## src/rtl/mem_port_arbiter_if.sv

```systemverilog
`default_nettype none
// ============================================================================
//  Module   : mem_port_arbiter_if
//  Purpose  : Bundle of the fetch-side, MEM-side, RAM-side and stall signals
//             around the shared instruction/data RAM port.
//  Modports : master - arbiter view (drives done/rdata, RAM strobe, stalls)
//             slave  - environment view (pipeline stages and the RAM)
//  Signals  : if_req/if_addr/if_rdata/if_done        fetch requester
//             mem_read/mem_write/mem_addr/mem_wdata/
//             mem_rdata/mem_done                     MEM-stage requester
//             ram_req/ram_we/ram_addr/ram_wdata/
//             ram_rdata/ram_ready                    single-port RAM
//             stall_mem/stall_if/busy                pipeline control
//  Revision : 1.0 - initial release
// ============================================================================
interface mem_port_arbiter_if;
  logic        if_req;
  logic [31:0] if_addr;
  logic [31:0] if_rdata;
  logic        if_done;

  logic        mem_read;
  logic        mem_write;
  logic [31:0] mem_addr;
  logic [31:0] mem_wdata;
  logic [31:0] mem_rdata;
  logic        mem_done;

  logic        ram_req;
  logic        ram_we;
  logic [31:0] ram_addr;
  logic [31:0] ram_wdata;
  logic [31:0] ram_rdata;
  logic        ram_ready;

  logic        stall_mem;
  logic        stall_if;
  logic        busy;

  modport master (
    input  if_req, if_addr,
    output if_rdata, if_done,
    input  mem_read, mem_write, mem_addr, mem_wdata,
    output mem_rdata, mem_done,
    output ram_req, ram_we, ram_addr, ram_wdata,
    input  ram_rdata, ram_ready,
    output stall_mem, stall_if, busy
  );

  modport slave (
    output if_req, if_addr,
    input  if_rdata, if_done,
    output mem_read, mem_write, mem_addr, mem_wdata,
    input  mem_rdata, mem_done,
    input  ram_req, ram_we, ram_addr, ram_wdata,
    output ram_rdata, ram_ready,
    input  stall_mem, stall_if, busy
  );
endinterface
`default_nettype wire

```

## src/rtl/mem_port_arbiter.sv

```systemverilog
`default_nettype none
// ============================================================================
//  Module   : mem_port_arbiter
//  Purpose  : Shares one single-port RAM between instruction fetch and the
//             MEM stage. MEM has priority; fetch is guaranteed a grant after
//             STREAK_MAX consecutive MEM grants while it waits. Each access is
//             IDLE -> BUSY_x -> DONE_x -> IDLE (3 cycles minimum).
//  Ports    : clk   - system clock, rising edge
//             reset - asynchronous, active-high
//             bus   - mem_port_arbiter_if.master (fetch, MEM, RAM, stalls)
//  Params   : STREAK_MAX - max consecutive MEM grants while fetch waits (1..7)
//  Revision : 1.0 - initial release
// ============================================================================
module mem_port_arbiter #(
  parameter int STREAK_MAX = 4
) (
  input  wire logic          clk,
  input  wire logic          reset,
  mem_port_arbiter_if.master bus
);

  localparam logic [2:0] c_STREAK_MAX = 3'(STREAK_MAX);

  typedef enum logic [2:0] {
    S_IDLE   = 3'd0,
    S_BUSY_M = 3'd1,
    S_BUSY_I = 3'd2,
    S_DONE_M = 3'd3,
    S_DONE_I = 3'd4
  } state_t;

  state_t      r_state;
  state_t      w_next;
  logic [2:0]  r_streak;
  logic [31:0] r_addr;
  logic [31:0] r_wdata;
  logic        r_we;
  logic [31:0] r_if_rdata;
  logic [31:0] r_mem_rdata;

  logic        w_mem_act;
  logic        w_grant_m;
  logic        w_grant_i;
  logic        w_ram_req;
  logic        w_if_done;
  logic        w_mem_done;
  logic        w_busy;
  logic        w_stall_mem;

  // A write wins when both MemRead and MemWrite are asserted.
  assign w_mem_act = bus.mem_read | bus.mem_write;

  // State register
  always_ff @(posedge clk or posedge reset) begin
    if (reset) begin
      r_state <= S_IDLE;
    end else begin
      r_state <= w_next;
    end
  end

  // Next state and state-decoded outputs
  always_comb begin
    w_next     = r_state;
    w_grant_m  = 1'b0;
    w_grant_i  = 1'b0;
    w_ram_req  = 1'b0;
    w_if_done  = 1'b0;
    w_mem_done = 1'b0;
    w_busy     = 1'b1;
    unique case (r_state)
      S_IDLE: begin
        w_busy = 1'b0;
        // MEM wins unless fetch is waiting and has already been passed over
        // STREAK_MAX times in a row.
        if (w_mem_act && !(bus.if_req && (r_streak == c_STREAK_MAX))) begin
          w_grant_m = 1'b1;
          w_next    = S_BUSY_M;
        end else if (bus.if_req) begin
          w_grant_i = 1'b1;
          w_next    = S_BUSY_I;
        end
      end
      S_BUSY_M: begin
        w_ram_req = 1'b1;
        if (bus.ram_ready) w_next = S_DONE_M;
      end
      S_BUSY_I: begin
        w_ram_req = 1'b1;
        if (bus.ram_ready) w_next = S_DONE_I;
      end
      // DONE samples no request: the requester is retiring this cycle and
      // must not be granted a second time.
      S_DONE_M: begin
        w_mem_done = 1'b1;
        w_next     = S_IDLE;
      end
      S_DONE_I: begin
        w_if_done = 1'b1;
        w_next    = S_IDLE;
      end
      default: begin
        w_next = S_IDLE;
      end
    endcase
  end

  // Operands are captured at grant so the RAM sees stable values for the
  // whole access regardless of what the requesters do meanwhile.
  always_ff @(posedge clk or posedge reset) begin
    if (reset) begin
      r_addr  <= 32'd0;
      r_wdata <= 32'd0;
      r_we    <= 1'b0;
    end else if (w_grant_m) begin
      r_addr  <= bus.mem_addr;
      r_wdata <= bus.mem_wdata;
      r_we    <= bus.mem_write;
    end else if (w_grant_i) begin
      r_addr  <= bus.if_addr;
      r_wdata <= 32'd0;
      r_we    <= 1'b0;
    end
  end

  // Read data registers hold their value until the next completion.
  always_ff @(posedge clk or posedge reset) begin
    if (reset) begin
      r_if_rdata  <= 32'd0;
      r_mem_rdata <= 32'd0;
    end else begin
      if ((r_state == S_BUSY_M) && bus.ram_ready) r_mem_rdata <= bus.ram_rdata;
      if ((r_state == S_BUSY_I) && bus.ram_ready) r_if_rdata  <= bus.ram_rdata;
    end
  end

  // Counts MEM grants taken while fetch was waiting.
  always_ff @(posedge clk or posedge reset) begin
    if (reset) begin
      r_streak <= 3'd0;
    end else if (w_grant_i) begin
      r_streak <= 3'd0;
    end else if (w_grant_m) begin
      if (!bus.if_req) begin
        r_streak <= 3'd0;
      end else if (r_streak != c_STREAK_MAX) begin
        r_streak <= r_streak + 3'd1;
      end
    end
  end

  assign w_stall_mem   = w_mem_act & ~w_mem_done;

  assign bus.ram_req   = w_ram_req;
  assign bus.ram_we    = r_we;
  assign bus.ram_addr  = r_addr;
  assign bus.ram_wdata = r_wdata;
  assign bus.if_done   = w_if_done;
  assign bus.if_rdata  = r_if_rdata;
  assign bus.mem_done  = w_mem_done;
  assign bus.mem_rdata = r_mem_rdata;
  assign bus.busy      = w_busy;
  assign bus.stall_mem = w_stall_mem;
  assign bus.stall_if  = (bus.if_req & ~w_if_done) | w_stall_mem;

endmodule
`default_nettype wire

```

## src/flat_wrapper.sv

```systemverilog
// flat-port wrapper written by rule: the top's interface ports become plain ports
module mem_port_arbiter_flat 
#(
  parameter int STREAK_MAX = 4
)
  (clk, reset, bus_if_req, bus_if_addr, bus_if_rdata, bus_if_done, bus_mem_read, bus_mem_write, bus_mem_addr, bus_mem_wdata, bus_mem_rdata, bus_mem_done, bus_ram_req, bus_ram_we, bus_ram_addr, bus_ram_wdata, bus_ram_rdata, bus_ram_ready, bus_stall_mem, bus_stall_if, bus_busy);
  mem_port_arbiter_if bus_i ();
  input  wire logic clk;
  input  wire logic reset;
  input wire logic [$bits(bus_i.if_req)-1:0] bus_if_req;
  input wire logic [$bits(bus_i.if_addr)-1:0] bus_if_addr;
  output wire logic [$bits(bus_i.if_rdata)-1:0] bus_if_rdata;
  output wire logic [$bits(bus_i.if_done)-1:0] bus_if_done;
  input wire logic [$bits(bus_i.mem_read)-1:0] bus_mem_read;
  input wire logic [$bits(bus_i.mem_write)-1:0] bus_mem_write;
  input wire logic [$bits(bus_i.mem_addr)-1:0] bus_mem_addr;
  input wire logic [$bits(bus_i.mem_wdata)-1:0] bus_mem_wdata;
  output wire logic [$bits(bus_i.mem_rdata)-1:0] bus_mem_rdata;
  output wire logic [$bits(bus_i.mem_done)-1:0] bus_mem_done;
  output wire logic [$bits(bus_i.ram_req)-1:0] bus_ram_req;
  output wire logic [$bits(bus_i.ram_we)-1:0] bus_ram_we;
  output wire logic [$bits(bus_i.ram_addr)-1:0] bus_ram_addr;
  output wire logic [$bits(bus_i.ram_wdata)-1:0] bus_ram_wdata;
  input wire logic [$bits(bus_i.ram_rdata)-1:0] bus_ram_rdata;
  input wire logic [$bits(bus_i.ram_ready)-1:0] bus_ram_ready;
  output wire logic [$bits(bus_i.stall_mem)-1:0] bus_stall_mem;
  output wire logic [$bits(bus_i.stall_if)-1:0] bus_stall_if;
  output wire logic [$bits(bus_i.busy)-1:0] bus_busy;
  assign bus_i.if_req = bus_if_req;
  assign bus_i.if_addr = bus_if_addr;
  assign bus_if_rdata = bus_i.if_rdata;
  assign bus_if_done = bus_i.if_done;
  assign bus_i.mem_read = bus_mem_read;
  assign bus_i.mem_write = bus_mem_write;
  assign bus_i.mem_addr = bus_mem_addr;
  assign bus_i.mem_wdata = bus_mem_wdata;
  assign bus_mem_rdata = bus_i.mem_rdata;
  assign bus_mem_done = bus_i.mem_done;
  assign bus_ram_req = bus_i.ram_req;
  assign bus_ram_we = bus_i.ram_we;
  assign bus_ram_addr = bus_i.ram_addr;
  assign bus_ram_wdata = bus_i.ram_wdata;
  assign bus_i.ram_rdata = bus_ram_rdata;
  assign bus_i.ram_ready = bus_ram_ready;
  assign bus_stall_mem = bus_i.stall_mem;
  assign bus_stall_if = bus_i.stall_if;
  assign bus_busy = bus_i.busy;
  mem_port_arbiter #(.STREAK_MAX(STREAK_MAX)) u_core (.clk(clk), .reset(reset), .bus(bus_i));
endmodule
```

## config.mk

```make
export PLATFORM = ihp-sg13g2
export DESIGN_NAME = mem_port_arbiter_flat
export DESIGN_NICKNAME = d
export VERILOG_FILES = /design/src/rtl/mem_port_arbiter_if.sv /design/src/rtl/mem_port_arbiter.sv /design/src/flat_wrapper.sv
export SDC_FILE = /design/constraint.sdc
export NUM_CORES = 1
export LEC_CHECK = 0
export BUFFER_PORTS_ARGS = -buffer_cell sg13g2_buf_2
export CORE_MARGIN = 30
export CORE_UTILIZATION = 35
export CTS_BUF_LIST = sg13g2_buf_8
export DETAILED_ROUTE_END_ITERATION = 7
export HOLD_SLACK_MARGIN = 0.12
export SYNTH_ARGS = -nofsm -noshare
export SYNTH_HDL_FRONTEND = slang
export SYNTH_SLANG_ARGS = --single-unit
export TNS_END_PERCENT = 30
```

## constraint.sdc

```tcl
create_clock -name clk -period 4 [get_ports clk]
set_input_delay 1.2 -clock clk [delete_from_list [all_inputs] [get_ports clk]]
set_output_delay 1.2 -clock clk [all_outputs]
set_load 0.05 [all_outputs]
```

==> results.md <==
- Type of element launching the critical path: input port
- Clock root buffer: sg13g2_buf_8
- Count of inserted antenna diode cells: 0
- Total congestion overflow: 0
- Die width: 232 um
- Finish-stage setup viols: 0
- Routed wire length: 28400 um
- Via count of the routed design: 4626
- Run status: finished, violations left
- Metal4 Wirelength: 407 um
- Ranking of synthesized cells by area: sg13g2_dfrbpq_1 64%, sg13g2_mux2_1 11%, sg13g2_nand2_1 4.7%
- HPWL after detailed placement: 23500 um
- Synthesized area: 10400 um^2
- Post-synthesis area per instance: 20.5 um^2
- CP top delay family: simple AND/OR/NAND/NOR gates
- Multiplexer area fraction after synthesis: 0.112
- Total of cells resized after clock tree synthesis: 0
- Setup TNS: 0 ns
- Top cell type by total area after synthesis: sg13g2_dfrbpq_1
- Drt via density: 5.40
- Average detailed-routed wire length per instance: 33.2 um
- Filler Cell Count: 1710
- Ordered list of cells on the worst path: buf_2 > nor2_2 > nor2_1 > or2_1 > buf_2
- Total iterations of the first detailed-routing run: 6
- Combinational family with the most area after synthesis: multiplexers
- CTS tree: done
- Fin crit period: 2.98 ns
- Xor and xnor area share after synthesis: 0.00140
- Initial antenna violation count: 0
- Vert. Die Dim: 232 um
- Hold Crit Class: reg2reg
- Static power due to leakage: 1050 nW
- DRC: 0
- Initial core utilization: 0.356
- Routed length on Metal2: 15700 um
- Share of the synthesized area in the top cell type: 0.636
- Commonest non-fill, non-tap cells in the layout: 270 x sg13g2_buf_2, 135 x sg13g2_dfrbpq_1, 79 x sg13g2_inv_1, 67 x sg13g2_nand2_1, 64 x sg13g2_mux2_1
- Final slew viol count: 0
- Number of storage elements in the synthesis netlist: 135
- Max-capacitance violation count: 0
- Number of standard cells in the final layout excluding fillers: 856
- GR Util All Layers: 0.0684
- Placed cells: 800
- Crit path capture type: output port
- Largest net degree at the start of global routing: 17
- Area enclosed by the die boundary: 54000 um^2
- Slowest Stage Delay on Critical Path: 0.16 ns
- Share of layout cells above drive strength 1: 0.377
- Number of hold buffers added after CTS: 0
- Critical path buffers and inverters: 2
- Max-slew headroom: 0.818
- Post-route total power: 6.81 mW
- Violations in the final reports: fanout limit
- Number of hold violations in the final report: 0
- Latest clock arrival within the worst-skew pair: 0.30 ns
- Data required time at the worst endpoint: 2.80 ns
- Total nets after synthesis: 641
- Leading cell type in the layout, fill and taps excluded: sg13g2_buf_2
- Setup repair after global routing missed its margin: false
- Hold slack: 0.292 ns
- DR iter-0 viols: 144
- Final weighted congestion of routability-driven global placement: 0.590
- Critical path arrival: 1.78 ns
- Clock-pin slew reported for the worst setup and hold paths after clock tree synthesis: 0.02 ns
- Power density over cell area: 485 nW/um^2
- Number of global-route vias before repair: 5107
- Number of max-fanout violations in the final report: 1
- Transition at the pin with the smallest max-transition slack: 0.456 ns
- Count of nets after finishing: 985
- Number of buffers on the longest clock path: 3
- Syn-to-layout area delta: 34.9%
- Type of the worst setup path: in2out
- Post-CTS setup-driven buffer insertion count: 0
- Cell with the biggest individual delay on the critical path: sg13g2_nor2_2
- Routed wire length on Metal3: 12300 um
- Register area share after synthesis: 0.636
- Crit-path most repeated cell: sg13g2_buf_2
- Simple-gate portion of the synthesized area: 0.0670
- Number of warnings printed during yosys synthesis: 1
- IO Port Bufs: 268
- Num rows: 45
- Layout Skew: 0.00909 ns
- Worst ir drop on vdd: 0.00423 V
- Top-level I/O count: 269
- CTS sink cnt: 135
- Core area: 29200 um^2
- Tapcells inserted: 0
- Gate count after technology mapping: 507
- TritonCTS buffer count: 49
- Highest Signal Layer: Metal4
- Period utilisation layout: 0.744
- Timing-limited maximum frequency: 336 MHz
- First-pass GRT wire length: 40200 um
- CTS H-Tree Depth: 5
- Final ANT Viol Nets: 0
- Unique cell type count in the Yosys netlist: 24
- Share of the synthesized area in compound gates (AO/OA/AOI/OAI): 0.106
- Worst-path fanout max: 6
cells by family after synthesis:
logic type / count (synthesis)
xor+xnor: 1
simple gates: 90
mux: 64
buf+inv: 105
flops: 135
compound gates: 112
registers in the layout (all words and copies together), names as in the netlist:
register / cells
u_core.bus.ram_wdata: 32
u_core.bus.ram_addr: 32
u_core.r_state: 3
u_core.bus.if_rdata: 32
u_core.bus.ram_we: 1
u_core.bus.mem_rdata: 32
u_core.r_streak: 3
final timing paths:
check / startpoint / end / slack, ns / depth (start not counted)
setup reg to reg: u_core.r_state[0]$_DFFE_PP0P_ / u_core.bus.ram_wdata[11]$_DFFE_PP0P_ / 2.43 / 7
min in group asynchronous: reset / u_core.bus.mem_rdata[13]$_DFFE_PP0P_ / 1.23 / 2
setup / recovery: bus_mem_write / bus_stall_if / 1.02 / 5
max in group asynchronous: reset / u_core.bus.mem_rdata[25]$_DFFE_PP0P_ / 1.92 / 6
hold reg to reg: u_core.bus.ram_addr[6]$_DFFE_PP0P_ / u_core.bus.ram_addr[6]$_DFFE_PP0P_ / 0.29 / 2
hold / removal: u_core.bus.ram_addr[6]$_DFFE_PP0P_ / u_core.bus.ram_addr[6]$_DFFE_PP0P_ / 0.29 / 2
cell type report:
class,instances,area (um^2),area share
Multi-Input combinational cell,267,2980,0.212
Clock inverter,7,38.1,0.00272
Clock buffer,49,1160,0.0824
Timing Repair Buffer,326,2860,0.204
Inverter,72,392,0.0279
Sequential cell,135,6610,0.471
tightest hold or removal path: cells and delay by family (launching register included):
family | cells | cell delay (ns)
DFF | 1 | 0.17
AOI/OAI and AO/OA | 1 | 0.05
buffers and inverters | 1 | 0.03
routing by layer:
layer   GRT usage  vias up
Metal1          -     2485
Metal2      0.171     2109
Metal3      0.107       32
Metal4    0.00289        0
Metal5          0        -
per-stage QoR:
| stage | setup WS, ns | util | area, um^2 |
|---|---|---|---|
| after global routing | 0.973 | 0.480 | 14000 |
| after CTS | 1.01 | 0.480 | 14000 |
| after global placement | 1.02 | 0.439 | 12800 |
| after detailed placement | 1.01 | 0.439 | 12800 |
| final | 1.02 | 0.480 | 14000 |
| after floorplan | 0.286 | - | 10400 |
power breakdown:
group | internal [mW] | switching, mW
Combinational | 0.786 | 1.74
Sequential | 2.73 | 0.215
Clock | 0.899 | 0.434
Yosys cell counts (all sizes together):
cell      n
dfrbpq  135
inv      72
nand2    67
mux2     64
o21ai    38
a21oi    36
a22oi    34
buf      33
nor2     10
and2      4
a21o      3
nand3     3
nand2b    2
a221oi    1
nor2b     1
nor4      1
or2       1
or3       1
xnor2     1
No activity file was read; power rests on OpenSTA's default activity.
